### src/rtl/pong_game_ctrl.sv
// ---------------------------------------------------------------------------
// pong_game_ctrl
//
// Game-sequencing controller for the single-player paddle/ball datapath.
// Runs the game state machine (idle, serve delay, play, miss pause, game
// over). It gates ball/paddle motion, commands ball re-centring, schedules
// ball speed-up from paddle hits, and keeps score, lives and high score.
// All outputs are registered, so they update one clock after the input that
// caused the change.
//
// Ports
//   clk              pixel clock
//   reset            asynchronous, active-high reset
//   i_refresh_tick   one-cycle pulse per frame (vertical-blank start)
//   i_start          one-cycle debounced start-button pulse
//   i_paddle_hit     one-cycle pulse, ball struck paddle
//   i_ball_miss      one-cycle pulse, ball passed right edge
//   o_state          IDLE=0, SERVE=1, PLAY=2, MISS=3, OVER=4
//   o_run            1 = datapath may move ball/paddle (PLAY only)
//   o_ball_reset     1 = datapath holds ball and paddle at home position
//   o_speed          ball velocity magnitude, unsigned
//   o_hit_count      paddle hits this game (score), saturating
//   o_high_score     best hit_count since reset
//   o_lives          remaining lives
//   o_game_over      1 while in OVER
// ---------------------------------------------------------------------------
module pong_game_ctrl #(
   parameter int SPEED_INIT     = 2,
   parameter int SPEED_MAX      = 6,
   parameter int HITS_PER_LEVEL = 5,
   parameter int SERVE_FRAMES   = 60,
   parameter int MISS_FRAMES    = 90,
   parameter int OVER_FRAMES    = 300,
   parameter int LIVES_INIT     = 3,
   parameter int CNT_W          = 11
) (
   input  logic             clk,
   input  logic             reset,
   input  logic             i_refresh_tick,
   input  logic             i_start,
   input  logic             i_paddle_hit,
   input  logic             i_ball_miss,
   output logic [2:0]       o_state,
   output logic             o_run,
   output logic             o_ball_reset,
   output logic [9:0]       o_speed,
   output logic [CNT_W-1:0] o_hit_count,
   output logic [CNT_W-1:0] o_high_score,
   output logic [2:0]       o_lives,
   output logic             o_game_over
);

   typedef enum logic [2:0] {
      S_IDLE  = 3'd0,
      S_SERVE = 3'd1,
      S_PLAY  = 3'd2,
      S_MISS  = 3'd3,
      S_OVER  = 3'd4
   } state_t;

   localparam int LVL_W = $clog2(HITS_PER_LEVEL) + 1;

   localparam logic [9:0]       SPEED_INIT_V = 10'(SPEED_INIT);
   localparam logic [9:0]       SPEED_MAX_V  = 10'(SPEED_MAX);
   localparam logic [2:0]       LIVES_INIT_V = 3'(LIVES_INIT);
   localparam logic [9:0]       SERVE_LAST   = 10'(SERVE_FRAMES - 1);
   localparam logic [9:0]       MISS_LAST    = 10'(MISS_FRAMES - 1);
   localparam logic [9:0]       OVER_LAST    = 10'(OVER_FRAMES - 1);
   localparam logic [LVL_W-1:0] LEVEL_LAST   = LVL_W'(HITS_PER_LEVEL - 1);
   localparam logic [CNT_W-1:0] HIT_SAT      = '1;

   state_t           r_state;
   logic             r_run;
   logic             r_ball_reset;
   logic             r_game_over;
   logic [9:0]       r_speed;
   logic [9:0]       r_frame_cnt;
   logic [CNT_W-1:0] r_hit_count;
   logic [CNT_W-1:0] r_high_score;
   logic [2:0]       r_lives;
   logic [LVL_W-1:0] r_level_hits;

   // Terminal-count detects for the three timed states; the transition fires
   // on the refresh tick that arrives while the counter sits at N-1.
   logic w_serve_done;
   logic w_miss_done;
   logic w_over_done;
   logic w_hit_sat;
   logic w_level_up;
   logic w_last_life;
   logic w_new_high;

   assign w_serve_done = (r_frame_cnt == SERVE_LAST);
   assign w_miss_done  = (r_frame_cnt == MISS_LAST);
   assign w_over_done  = (r_frame_cnt == OVER_LAST);
   assign w_hit_sat    = (r_hit_count == HIT_SAT);
   assign w_level_up   = (r_level_hits == LEVEL_LAST);
   assign w_last_life  = (r_lives == 3'd1);
   assign w_new_high   = (r_hit_count > r_high_score);

   always_ff @(posedge clk or posedge reset) begin
      if (reset) begin
         r_state      <= S_IDLE;
         r_run        <= 1'b0;
         r_ball_reset <= 1'b1;
         r_game_over  <= 1'b0;
         r_speed      <= SPEED_INIT_V;
         r_frame_cnt  <= '0;
         r_hit_count  <= '0;
         r_high_score <= '0;
         r_lives      <= LIVES_INIT_V;
         r_level_hits <= '0;
      end else begin
         case (r_state)
            S_IDLE: begin
               if (i_start) begin
                  r_state      <= S_SERVE;
                  r_lives      <= LIVES_INIT_V;
                  r_hit_count  <= '0;
                  r_speed      <= SPEED_INIT_V;
                  r_level_hits <= '0;
                  r_frame_cnt  <= '0;
               end
            end

            S_SERVE: begin
               if (i_refresh_tick) begin
                  if (w_serve_done) begin
                     r_state      <= S_PLAY;
                     r_frame_cnt  <= '0;
                     r_run        <= 1'b1;
                     r_ball_reset <= 1'b0;
                  end else begin
                     r_frame_cnt <= r_frame_cnt + 10'd1;
                  end
               end
            end

            S_PLAY: begin
               // A miss takes priority; a hit in the same cycle is dropped.
               if (i_ball_miss) begin
                  r_lives      <= r_lives - 3'd1;
                  r_frame_cnt  <= '0;
                  r_run        <= 1'b0;
                  r_ball_reset <= 1'b1;
                  if (w_last_life) begin
                     r_state     <= S_OVER;
                     r_game_over <= 1'b1;
                     if (w_new_high) begin
                        r_high_score <= r_hit_count;
                     end
                  end else begin
                     r_state      <= S_MISS;
                     r_speed      <= SPEED_INIT_V;
                     r_level_hits <= '0;
                  end
               end else if (i_paddle_hit) begin
                  if (!w_hit_sat) begin
                     r_hit_count <= r_hit_count + 1'b1;
                  end
                  // level_hits keeps cycling at top speed; only speed saturates.
                  if (w_level_up) begin
                     r_level_hits <= '0;
                     if (r_speed < SPEED_MAX_V) begin
                        r_speed <= r_speed + 10'd1;
                     end
                  end else begin
                     r_level_hits <= r_level_hits + 1'b1;
                  end
               end
            end

            S_MISS: begin
               if (i_refresh_tick) begin
                  if (w_miss_done) begin
                     r_state     <= S_SERVE;
                     r_frame_cnt <= '0;
                  end else begin
                     r_frame_cnt <= r_frame_cnt + 10'd1;
                  end
               end
            end

            S_OVER: begin
               // Score and lives stay visible until the next start.
               if (i_refresh_tick) begin
                  if (w_over_done) begin
                     r_state     <= S_IDLE;
                     r_frame_cnt <= '0;
                     r_game_over <= 1'b0;
                  end else begin
                     r_frame_cnt <= r_frame_cnt + 10'd1;
                  end
               end
            end

            default: begin
               // Encodings 5-7 recover to IDLE with safe outputs.
               r_state      <= S_IDLE;
               r_run        <= 1'b0;
               r_ball_reset <= 1'b1;
               r_game_over  <= 1'b0;
               r_frame_cnt  <= '0;
            end
         endcase
      end
   end

   assign o_state      = r_state;
   assign o_run        = r_run;
   assign o_ball_reset = r_ball_reset;
   assign o_speed      = r_speed;
   assign o_hit_count  = r_hit_count;
   assign o_high_score = r_high_score;
   assign o_lives      = r_lives;
   assign o_game_over  = r_game_over;

endmodule

### config.mk
export PLATFORM = asap7
export DESIGN_NAME = pong_game_ctrl
export DESIGN_NICKNAME = d
export VERILOG_FILES = /design/src/rtl/pong_game_ctrl.sv
export SDC_FILE = /design/constraint.sdc
export NUM_CORES = 1
export LEC_CHECK = 0
export ABC_AREA = 1
export BUFFER_PORTS_ARGS = -buffer_cell BUFx2_ASAP7_75t_R
export CORE_MARGIN = 1.5
export CORE_UTILIZATION = 55
export CORNER = TC
export CTS_BUF_LIST = BUFx8_ASAP7_75t_R BUFx16f_ASAP7_75t_R
export CTS_CLUSTER_SIZE = 8
export DETAILED_ROUTE_END_ITERATION = 7
export PLACE_DENSITY = 0.77
export SETUP_SLACK_MARGIN = 10.0
export SYNTH_ARGS = -nofsm -noshare
export SYNTH_HDL_FRONTEND = slang
export SYNTH_SLANG_ARGS = --single-unit
### constraint.sdc
# times in ps, capacitances in fF
create_clock -name clk -period 409 [get_ports clk]
set_input_delay 81.8 -clock clk [delete_from_list [all_inputs] [get_ports clk]]
set_output_delay 81.8 -clock clk [all_outputs]
set_load 2 [all_outputs]
==> summary.md, run 1 <==
| Metric | Value |
|---|---|
| Die Width | roughly 13 µm |
| Power Density | ~9000 nW/µm² |
| Clock Skews | ~3.5 ps |
| Mapped Area | 59.85 µm² |
| Final Hold Vio Count | 0 |
| TritonCTS buffer count | 5 |
| Simple-gate share of the synthesized area | 0.3442 |
| Root buf cell | BUFx8 |
| Seq pwr share | 0.317 |
| Number of global-route vias before repair | roughly 3.8k |
| Fraction of final layout cells sized beyond drive strength 1 | 0.2424 |
| Clk pwr share | 0.166 |
| Placeable core area | between 100 and 150 µm² |
| Pre-antenna DRT Iters | 4 |
| Cells after Synth | ~460 |
| Max-Cap Viols | 0 |
| Critical path class | flop to flop |
| # clock sinks | 55 |
| TNS Setup | 0 ps |
| Pins Over Slew Limit | 0 |
| H-tree levels | 2 |
| Max Fclk | 2848 MHz |
| Die area | around 180 µm² |
| Chip height | 13.43 µm |
| Post-CTS setup buffer count | 0 |
| Ys flop type | DFFASRHQNx1 |
| HP Class | flop to flop |
| Sequential area share after synthesis | 0.3484 |
| CP endpoint kind | flop |
| Min Clock Period, post-route | around 350 ps |
| Largest family of logic cells by synthesized area | simple AND/OR/NAND/NOR gates |
| Row cnt | 38 |
| DR DRC count | 0 |
| Hold path endpoint | o_game_over |
| Largest area contributor in the netlist | DFFASRHQNx1 |
| Overflow after GRT | 0 |
| Switching part of the total | 0.4620 |
| Mapped Avg Cell Area | about 0.13 µm² |
| CTS tree | done |
| Startpoint Class | flop |
| Synth warn | 1 |
| CTS clk-pin slew, worst paths | ~20 ps |
| Pin count of the biggest net entering global routing | 41 |
| Internal | 0.3259 mW |
| Hold path depth | 1 |
| Area grow syn2layout | 12.67% |
| Hold Buf Count CTS | 0 |
| Compound-Gate Fraction of Synth Area | 0.1666 |
| Cell variety after synth | 37 |
| HPWL Detailed | around 860 µm |
| Clk buf depth | 2 |
| Slew @ Worst Pin | about 180 ps |
| Count of final setup violators | 0 |
| WP data arrival | between 300 and 400 ps |
| Starting Density | 0.5626 |
| Synth area leaders | DFFASRHQNx1 35%, NAND2x1 10%, NOR2x1 8.5%, OAI21x1 7.0%, AOI21x1 4.5% |
| Clk Latency, worst-skew pair | 50 ps |
| Crit-path max FO | 13 |
| First-pass GRT wire length | roughly 1800 µm |
| End of the worst register-to-register path | o_speed[1] |
| Post-CTS sizing | 0 |
| Hold wc startpoint | o_game_over |
| Leakage | ~55 nW |
| # diodes | 0 |
| Final Total Pwr | roughly 0.61 mW |
| Net load switching power | 0.2799 mW |
| RSZ-0062 raised after global routing | no |
| IO Port Bufs | 46 |
| Total number of vias | a little under 4k |
| Top-Level Pins | 47 |
| XOR/XNOR share of the synthesized area | 0.04287 |
| Period Utilization, post-route | 0.8584 |
| Synth top area share | 0.3484 |
| Adder-Cell Fraction of Synth Area | 0.002192 |
| Post-DR vias/cell | approximately 6.2 |
| Filler cells | 598 |
| Avg WL per Cell | around 1.7 µm |
| Worst R2R Path Depth | 9 |
| Status | complete, no violations |
| Worst IR drop on VDD | just over 4 mV |
| Post-route ant nets | 0 |
| Initial DRC count | between 50 and 60 |
| Slew headroom | 0.4272 |
| Critical Path RT | 453 ps |
| R2R Path Start | o_state[2] |
| Overall Global Routing Usage | 0.07379 |
| #FFs+latches synth | 55 |
| Gpl congestion | about 0.52 |
| Final WL | 1056 µm |
| Comb pwr share | 0.517 |
| Nets@finish | approximately 560 |
| Async set or reset register ratio after synthesis | 1.000 |
| Flop2flop setup slack | 58 ps |
-- kinds of logic after synthesis --
family,after synthesis
compound gates,89
fa+ha+maj,1
simple gates,206
xor+xnor,16
other cells,1
flops,55
buf+inv,94
-- worst max path at each step --
stage	startpoint	to	slack, ps	cells after the start
after floorplan	o_state[2]	o_speed[2]	101	9
after global placement	o_state[2]	o_speed[0]	67	8
after detailed placement	o_state[2]	o_speed[1]	61	9
after CTS	o_state[2]	o_speed[1]	60	9
after global routing	o_state[2]	o_speed[2]	38	9
final	o_state[2]	o_speed[1]	58	9
-- sequential cells by signal (all words and copies together) (netlist names) --
register	count
o_high_score	11
o_hit_count	11
o_speed	10
r_frame_cnt	10
r_level_hits	4
o_lives	3
o_state	3
o_ball_reset	1
o_game_over	1
o_run	1
-- cells in the final DEF (no fill, tap or decap), types with 4 or more instances in the layout --
cell,instances
BUFx8,6
BUFx3,4
AND2x4,8
NOR2x2,5
NAND2x1,70
DFFASRHQNx1,55
INVx1,58
NAND3x1,5
OR3x1,11
AND2x2,11
NOR3x1,12
BUFx2,46
OA21x2,9
OR4x1,4
AND3x1,13
AOI21x1,23
TIEHIx1,55
XOR2x2,13
OAI21x1,36
NOR2x1,58
AO21x1,15
NAND2x2,5
INVx2,16
-- per-layer routing --
layer  GRT usage  vias to the layer above  wire length (µm)
M1             -                     1572                 -
M7             0                        -                 0
M2        0.1663                     2171               413
M3        0.1544                      173               538
M4       0.01955                       31                75
M5       0.01738                        0                29
M6             0                        0                 0
-- cell type report --
type	instances	area, µm²	area share
multi-input cells	312	33.27	0.4934
flip-flops and latches	55	20.85	0.3092
repair buffers	51	3.849	0.05708
inverters	77	3.732	0.05535
tie cells	55	2.406	0.03568
well taps	76	2.216	0.03286
clock buffers	6	1.050	0.01557
clock inverters	1	0.05832	0.0008649
-- cell usage after synthesis (2+ instances only) --
cell	instances
BUFx6f	3
XOR2x2	13
AOI21x1	23
AND3x1	13
BUFx3	6
OR3x1	11
NAND3x1	5
OA21x2	9
AND2x4	8
INVx1	59
AOI22x1	3
AND2x2	11
NAND2x2	5
OR4x1	4
NOR2x1	58
BUFx2	3
DFFASRHQNx1	55
XNOR2x2	3
OAI21x1	36
NOR2x2	5
NAND2x1	70
AND4x1	2
AO21x1	15
NOR3x1	12
BUFx4f	3
INVx2	14
INVx4	2
INVx3	2
-- power groups by stage --
stage	Combinational (mW)	Clock (mW)	Sequential [mW]
finish	0.313	0.100	0.192
global route	0.328	0.107	0.195
CTS	0.314	0.102	0.192
detailed placement	0.313	0	0.195
global placement	0.310	0	0.194
floorplan	0.285	0	0.190
-- critical path, cell delays in order (launching register included) --
cell,delay (ps)
DFFASRHQNx1,87
NAND2x2,33
NOR2x2,36
NAND2x2,34
INVx4,19
AO21x2,31
NOR2x2,26
NAND2x2,35
NAND2x1,24
OAI21x1,14
-- metrics by stage --
| step | hold WS, ps | cells | setup WS (ps) | cell area [µm²] | util |
|---|---|---|---|---|---|
| floorplan | 55.06 | 516 | 101.2 | 62.21 | - |
| global placement | 57.50 | 626 | 66.72 | 66.32 | 0.6235 |
| detailed placement | 59.98 | 626 | 60.88 | 66.32 | 0.6235 |
| CTS | 59.57 | 633 | 60.01 | 67.43 | 0.6339 |
| global route | 62.41 | 633 | 38.29 | 67.43 | 0.6339 |
| finish | 60.13 | 633 | 57.92 | 67.43 | 0.6339 |
Note: power is estimated with default switching activity, not from simulation.
==> inputs of run 2 (changes only) <==
--- a/config.mk
+++ b/config.mk
@@ -5,7 +5,6 @@
 export SDC_FILE = /design/constraint.sdc
 export NUM_CORES = 1
 export LEC_CHECK = 0
-export ABC_AREA = 1
 export BUFFER_PORTS_ARGS = -buffer_cell BUFx2_ASAP7_75t_R
 export CORE_MARGIN = 1.5
 export CORE_UTILIZATION = 55
@@ -13,7 +12,7 @@
 export CTS_BUF_LIST = BUFx8_ASAP7_75t_R BUFx16f_ASAP7_75t_R
 export CTS_CLUSTER_SIZE = 8
 export DETAILED_ROUTE_END_ITERATION = 7
-export PLACE_DENSITY = 0.77
+export PLACE_DENSITY = 0.78
 export SETUP_SLACK_MARGIN = 10.0
 export SYNTH_ARGS = -nofsm -noshare
 export SYNTH_HDL_FRONTEND = slang
==> run 2 against run 1 <==
Critical path depth fell by 3. Setup slack worse by 15 ps. Worst hold slack lost 6.3 ps. Routed wire length shrank 8.5%. Non-clock buffer count rose by 1. Fmax decreased by 4.0%. Power increased by 3.3%. Area after synthesis is 19% lower. Utilization increased by 2.5 points. Combinational power rose by 4%.
==> summary.md, run 2 <==
| Metric | Value |
|---|---|
| Status | complete, no violations |
| Gpl congestion | approximately 0.53 |
| Pins Over Slew Limit | 0 |
| CTS tree | done |
| Overflow after GRT | 0 |
| Most frequent cells in the layout | 55 x DFFASRHQNx1, 55 x TIEHIx1, 54 x INVx1 |
| IO Port Bufs | 46 |
| Count of final setup violators | 0 |
| Avg WL per Cell | about 1.9 µm |
| Die Width | between 10 and 15 µm |
| #FFs+latches synth | 55 |
| Synth warn | 1 |
| Max-Cap Viols | 0 |
| Comb pwr share | 0.518 |
| Ys flop type | DFFASRHQNx1 |
| Seq pwr share | 0.323 |
| Flop2flop setup slack | 43 ps |
| End of the critical path | r_frame_cnt[6] |
| Worst R2R Path Depth | 6 |
| End of the worst register-to-register path | r_frame_cnt[6] |
| Initial DRC count | just under 90 |
| Post-CTS sizing | 0 |
| Power Density | 11080 nW/µm² |
| Slew @ Worst Pin | between 100 and 150 ps |
| Synth top area share | 0.4289 |
| Util after Layout | 0.6588 |
| Final WL | between 900 and 1000 µm |
| Clk Latency, worst-skew pair | 51 ps |
| Post-DR vias/cell | 7.042 |
| Hold Buf Count CTS | 0 |
| Clk pwr share | 0.159 |
| Worst IR drop on VDD | ~3.4 mV |
| Total number of vias | 3669 |
| Max Fclk | roughly 2700 MHz |
| RSZ-0062 raised after global routing | no |
| Critical path class | flop to flop |
| # diodes | 0 |
| Min Hold Slack | 53.80 ps |
| # clock sinks | 55 |
| Root buf cell | BUFx8 |
| Placeable core area | 85.76 µm² |
| First-pass GRT wire length | 1542 µm |
| Overall Global Routing Usage | 0.07596 |
| Die area | between 150 and 200 µm² |
| Starting Density | 0.5668 |
| HPWL Detailed | around 750 µm |
| Cell variety after synth | 35 |
| R2R Path Start | o_state[0] |
| Nets@finish | around 460 |
| Critical Path RT | between 400 and 500 ps |
| Startpoint Class | flop |
| Mapped Avg Cell Area | 0.1365 µm² |
| TritonCTS buffer count | 5 |
| Cells after Synth | roughly 360 |
| WP data arrival | 398 ps |
| Switching part of the total | 0.4250 |
| Clk buf depth | 2 |
| Final Hold Vio Count | 0 |
| TNS Setup | 0 ps |
| Largest area contributor in the netlist | DFFASRHQNx1 |
| Fraction of final layout cells sized beyond drive strength 1 | 0.2936 |
| Chip height | roughly 12 µm |
| Min Clock Period, post-route | between 300 and 400 ps |
| HP Class | input pin to asynchronous set/reset pin |
| Crit-path max FO | 9 |
| Area grow syn2layout | 16.23% |
| DR DRC count | 0 |
| Number of global-route vias before repair | 3296 |
| Final Total Pwr | 0.6260 mW |
| Post-CTS setup buffer count | 0 |
| Net load switching power | 0.2661 mW |
| Pin count of the biggest net entering global routing | 32 |
| Leakage | around 43 nW |
| Clock Skews | 3.660 ps |
| Post-route ant nets | 0 |
| Top-Level Pins | between 40 and 50 |
| Row cnt | 34 |
| Synth area leaders | DFFASRHQNx1 43%, OA21x2 5.2%, INVx1 4.9%, OR3x1 4.9%, XOR2x2 3.6% |
| Worst Setup SP | o_state[0] |
| CTS clk-pin slew, worst paths | between 20 and 25 ps |
| Mapped Area | 48.61 µm² |
| Internal | 0.3599 mW |
| Async set or reset register ratio after synthesis | 1.000 |
| Pre-antenna DRT Iters | 3 |
| CP endpoint kind | flop |
| Slew headroom | 0.6364 |
| H-tree levels | 2 |
| Synth cell count leaders | 55 x DFFASRHQNx1, 55 x INVx1, 27 x OR3x1, 25 x OA21x2, 20 x NAND2x1 |
| Period Utilization, post-route | 0.8940 |
| Sequential area share after synthesis | 0.4289 |
-- run 2: changes by cell type after synthesis, sizes merged, moves of 16 or more --
cell,change
INV,-22
OAI21,-24
AOI21,-19
OR3,+16
OA21,+16
NAND2,-55
NOR2,-48
-- run 2: kinds of logic (layout without fill, tap and decap cells) --
kind of cell    after synthesis  after routing  share of synthesized area
other cells                   1             55                  0.0008998
compound gates               81             81                     0.1872
simple gates                131            131                     0.2513
fa+ha+maj                     1              1                   0.002699
xor+xnor                     15             15                    0.04949
flops                        55             55                     0.4289
buf+inv                      72            115                    0.07948
-- run 2: layout make-up --
type	instances	area, µm²
clock buffer	5	0.8748
multi-input combinational	228	23.85
tie	55	2.406
sequential	55	20.85
inverter	55	2.420
fill	458	29.26
timing repair buffer	52	3.878
clock inverter	3	0.2333
tap	68	1.983
-- run 2: power groups by stage --
stage / sequential, mW / clock (mW) / combinational [mW]
finish: 0.202 / 0.0996 / 0.324
global route: 0.206 / 0.105 / 0.340
CTS: 0.202 / 0.100 / 0.325
detailed placement: 0.205 / 0 / 0.324
global placement: 0.204 / 0 / 0.321
floorplan: 0.189 / 0 / 0.294
-- run 2: critical path, cell delays in order, from the launching register on --
cell and delay (ps):
DFFASRHQNx1 88, AND2x4 37, OA211x2 40, OR5x1 76, OR4x1 56, OAI21x1 16, AND3x2 30
-- run 2: metal layers --
layer | vias to the layer above | wire (µm) | global-route usage
M4 | 37 | 83 | 0.01991
M1 | 1361 | - | -
M5 | 0 | 20 | 0.01402
M6 | 0 | 0 | 0
M3 | 229 | 508 | 0.1641
M2 | 2042 | 353 | 0.1706
M7 | - | 0 | 0
-- run 2: how the worst min path moves through the flow --
stage | end | from | slack, ps | cells past startpoint
2_1_floorplan | r_level_hits[2] | r_level_hits[2] | 55 | 1
3_3_place_gp | o_run | o_run | 57 | 1
3_5_place_dp | r_level_hits[2] | r_level_hits[2] | 57 | 1
4_1_cts | o_speed[3] | reset | 56 | 2
5_1_grt | o_speed[3] | reset | 56 | 2
6_report | o_speed[3] | reset | 54 | 2
-- run 2: stage by stage --
step | cells | cell area, µm² | setup slack [ps]
3_5_place_dp | 513 | 55.39 | 47.69
5_1_grt | 521 | 56.50 | 38.50
6_report | 521 | 56.50 | 43.36
4_1_cts | 521 | 56.50 | 47.60
3_3_place_gp | 513 | 55.39 | 52.65
2_1_floorplan | 410 | 50.97 | 82.69
==> inputs of run 3 (changes only) <==
--- a/config.mk
+++ b/config.mk
@@ -9,7 +9,7 @@
 export CORE_MARGIN = 1.5
 export CORE_UTILIZATION = 55
 export CORNER = TC
-export CTS_BUF_LIST = BUFx8_ASAP7_75t_R BUFx16f_ASAP7_75t_R
+export CTS_BUF_LIST = BUFx4_ASAP7_75t_R
 export CTS_CLUSTER_SIZE = 8
 export DETAILED_ROUTE_END_ITERATION = 7
 export PLACE_DENSITY = 0.78
==> run 3 against run 2 <==
Combinational power about the same. Critical path depth unchanged. Register-to-register slack worse by 2 ps. Die area unchanged. Fmax down 0.54%. Critical path type unchanged. Critical endpoint unchanged. Largest power group unchanged.
==> summary.md, run 3 (synthesized netlist as in run 2, its figures left out) <==
| Metric | Value |
|---|---|
| Status | complete, no violations |
| Root buf cell | BUFx4 |
| Min Hold Slack | about 40 ps |
| Top-Level Pins | 47 |
| IO Port Bufs | 46 |
| Nets@finish | around 460 |
| Chip height | 12.40 µm |
| Final WL | roughly 960 µm |
| Leakage | around 42 nW |
| Overflow after GRT | 0 |
| Die Width | 12.40 µm |
| CTS clk-pin slew, worst paths | between 30 and 40 ps |
| Util after Layout | 0.6545 |
| Critical Path RT | approximately 450 ps |
| Period Utilization, post-route | 0.8989 |
| DR DRC count | 0 |
| Min Clock Period, post-route | approximately 370 ps |
| CP endpoint kind | flop |
| Slew @ Worst Pin | 116.8 ps |
| Slew headroom | 0.6349 |
| Most frequent cells in the layout | 55 x DFFASRHQNx1, 55 x TIEHIx1, 54 x INVx1 |
| WP data arrival | 410 ps |
| Power Density | 10770 nW/µm² |
| Final Hold Vio Count | 0 |
| H-tree levels | 2 |
| Hold Buf Count CTS | 0 |
| Worst IR drop on VDD | 3.282 mV |
| Count of final setup violators | 0 |
| TritonCTS buffer count | 5 |
| Pin count of the biggest net entering global routing | 32 |
| Max-Cap Viols | 0 |
| CTS tree | done |
| M2 WL | approximately 350 µm |
| Startpoint Class | flop |
| Clk Latency, worst-skew pair | roughly 60 ps |
| Pins Over Slew Limit | 0 |
| Pre-antenna DRT Iters | 4 |
| HPWL Detailed | about 750 µm |
| Dpl ws | ~48 ps |
| Overall Global Routing Usage | 0.07564 |
| Post-CTS setup buffer count | 0 |
| Die area | around 150 µm² |
| Clk buf depth | 2 |
| # diodes | 0 |
| Post-route ant nets | 0 |
| Total number of vias | 3636 |
| First-pass GRT wire length | 1541 µm |
| Gpl congestion | between 0.5 and 0.6 |
| Starting Density | 0.5668 |
| # clock sinks | between 50 and 60 |
| Wire length on M4 | 86 µm |
| Row cnt | 34 |
| Area grow syn2layout | 15.48% |
| Fraction of final layout cells sized beyond drive strength 1 | 0.2936 |
| Initial DRC count | 86 |
| Critical path class | flop to flop |
| Avg WL per Cell | approximately 1.8 µm |
| RSZ-0062 raised after global routing | no |
| Number of global-route vias before repair | about 3.3k |
| Post-DR vias/cell | between 6 and 7 |
| Crit-path max FO | 9 |
| HP Class | input pin to asynchronous set/reset pin |
| Clock Skews | approximately 5.0 ps |
| Max Fclk | between 2000 and 3000 MHz |
| Setup ws final | about 41 ps |
| Post-CTS sizing | 0 |
| M3 wire length | slightly above 500 µm |
| TNS Setup | 0 ps |
| Placeable core area | 85.76 µm² |
==> run 3: cell types whose count changed in the layout (fill, tap and decap cells not counted) <==
cell   change
BUFx4      +5
BUFx8      -5
==> run 3: metal layers <==
layer  part of all wire  global-route usage
M2                 0.36              0.1706
M3                 0.53              0.1639
M4                0.090             0.01912
M5                0.022             0.01321
M6                    0                   0
M7                    0                   0
==> run 3: area by class of cell <==
cell class / count / area, µm²
clock buffers: 5 / 0.5103
clock inverters: 3 / 0.2333
fillers: 464 / 29.63
inverters: 55 / 2.420
multi-input cells: 228 / 23.85
flip-flops and latches: 55 / 20.85
well taps: 68 / 1.983
tie cells: 55 / 2.406
repair buffers: 52 / 3.878
==> run 3: final timing paths <==
kind | to | slack [ps] | startpoint | cells past startpoint
max | r_frame_cnt[6] | 41 | o_state[2] | 6
min | o_speed[3] | 40 | reset | 2
max reg2reg | r_frame_cnt[6] | 41 | o_state[2] | 6
min reg2reg | o_run | 56 | o_run | 1
max in group asynchronous | r_frame_cnt[7] | 262 | reset | 3
min in group clk | o_run | 56 | o_run | 1
==> run 3: power breakdown <==
group	total [mW]	switching, mW	internal (mW)
combinational	0.325	0.169	0.156
clock	0.0784	0.0527	0.0257
sequential	0.201	0.0429	0.158
total	0.604	0.265	0.340
==> run 3: metrics by stage <==
stage / total power, mW / cells / area, µm²
final: 0.6044 / 521 / 56.13
after global routing: 0.6280 / 521 / 56.13
after global placement: 0.5248 / 513 / 55.39
after CTS: 0.6059 / 521 / 56.13
after floorplan: 0.4832 / 410 / 50.97
after detailed placement: 0.5291 / 513 / 55.39
==> run 3: worst max-delay path, cell delays in order (launching register included) <==
cell	delay, ps
DFFASRHQNx1	91
AND2x4	39
OA211x2	40
OR5x1	76
OR4x1	56
OAI21x1	16
AND3x2	30
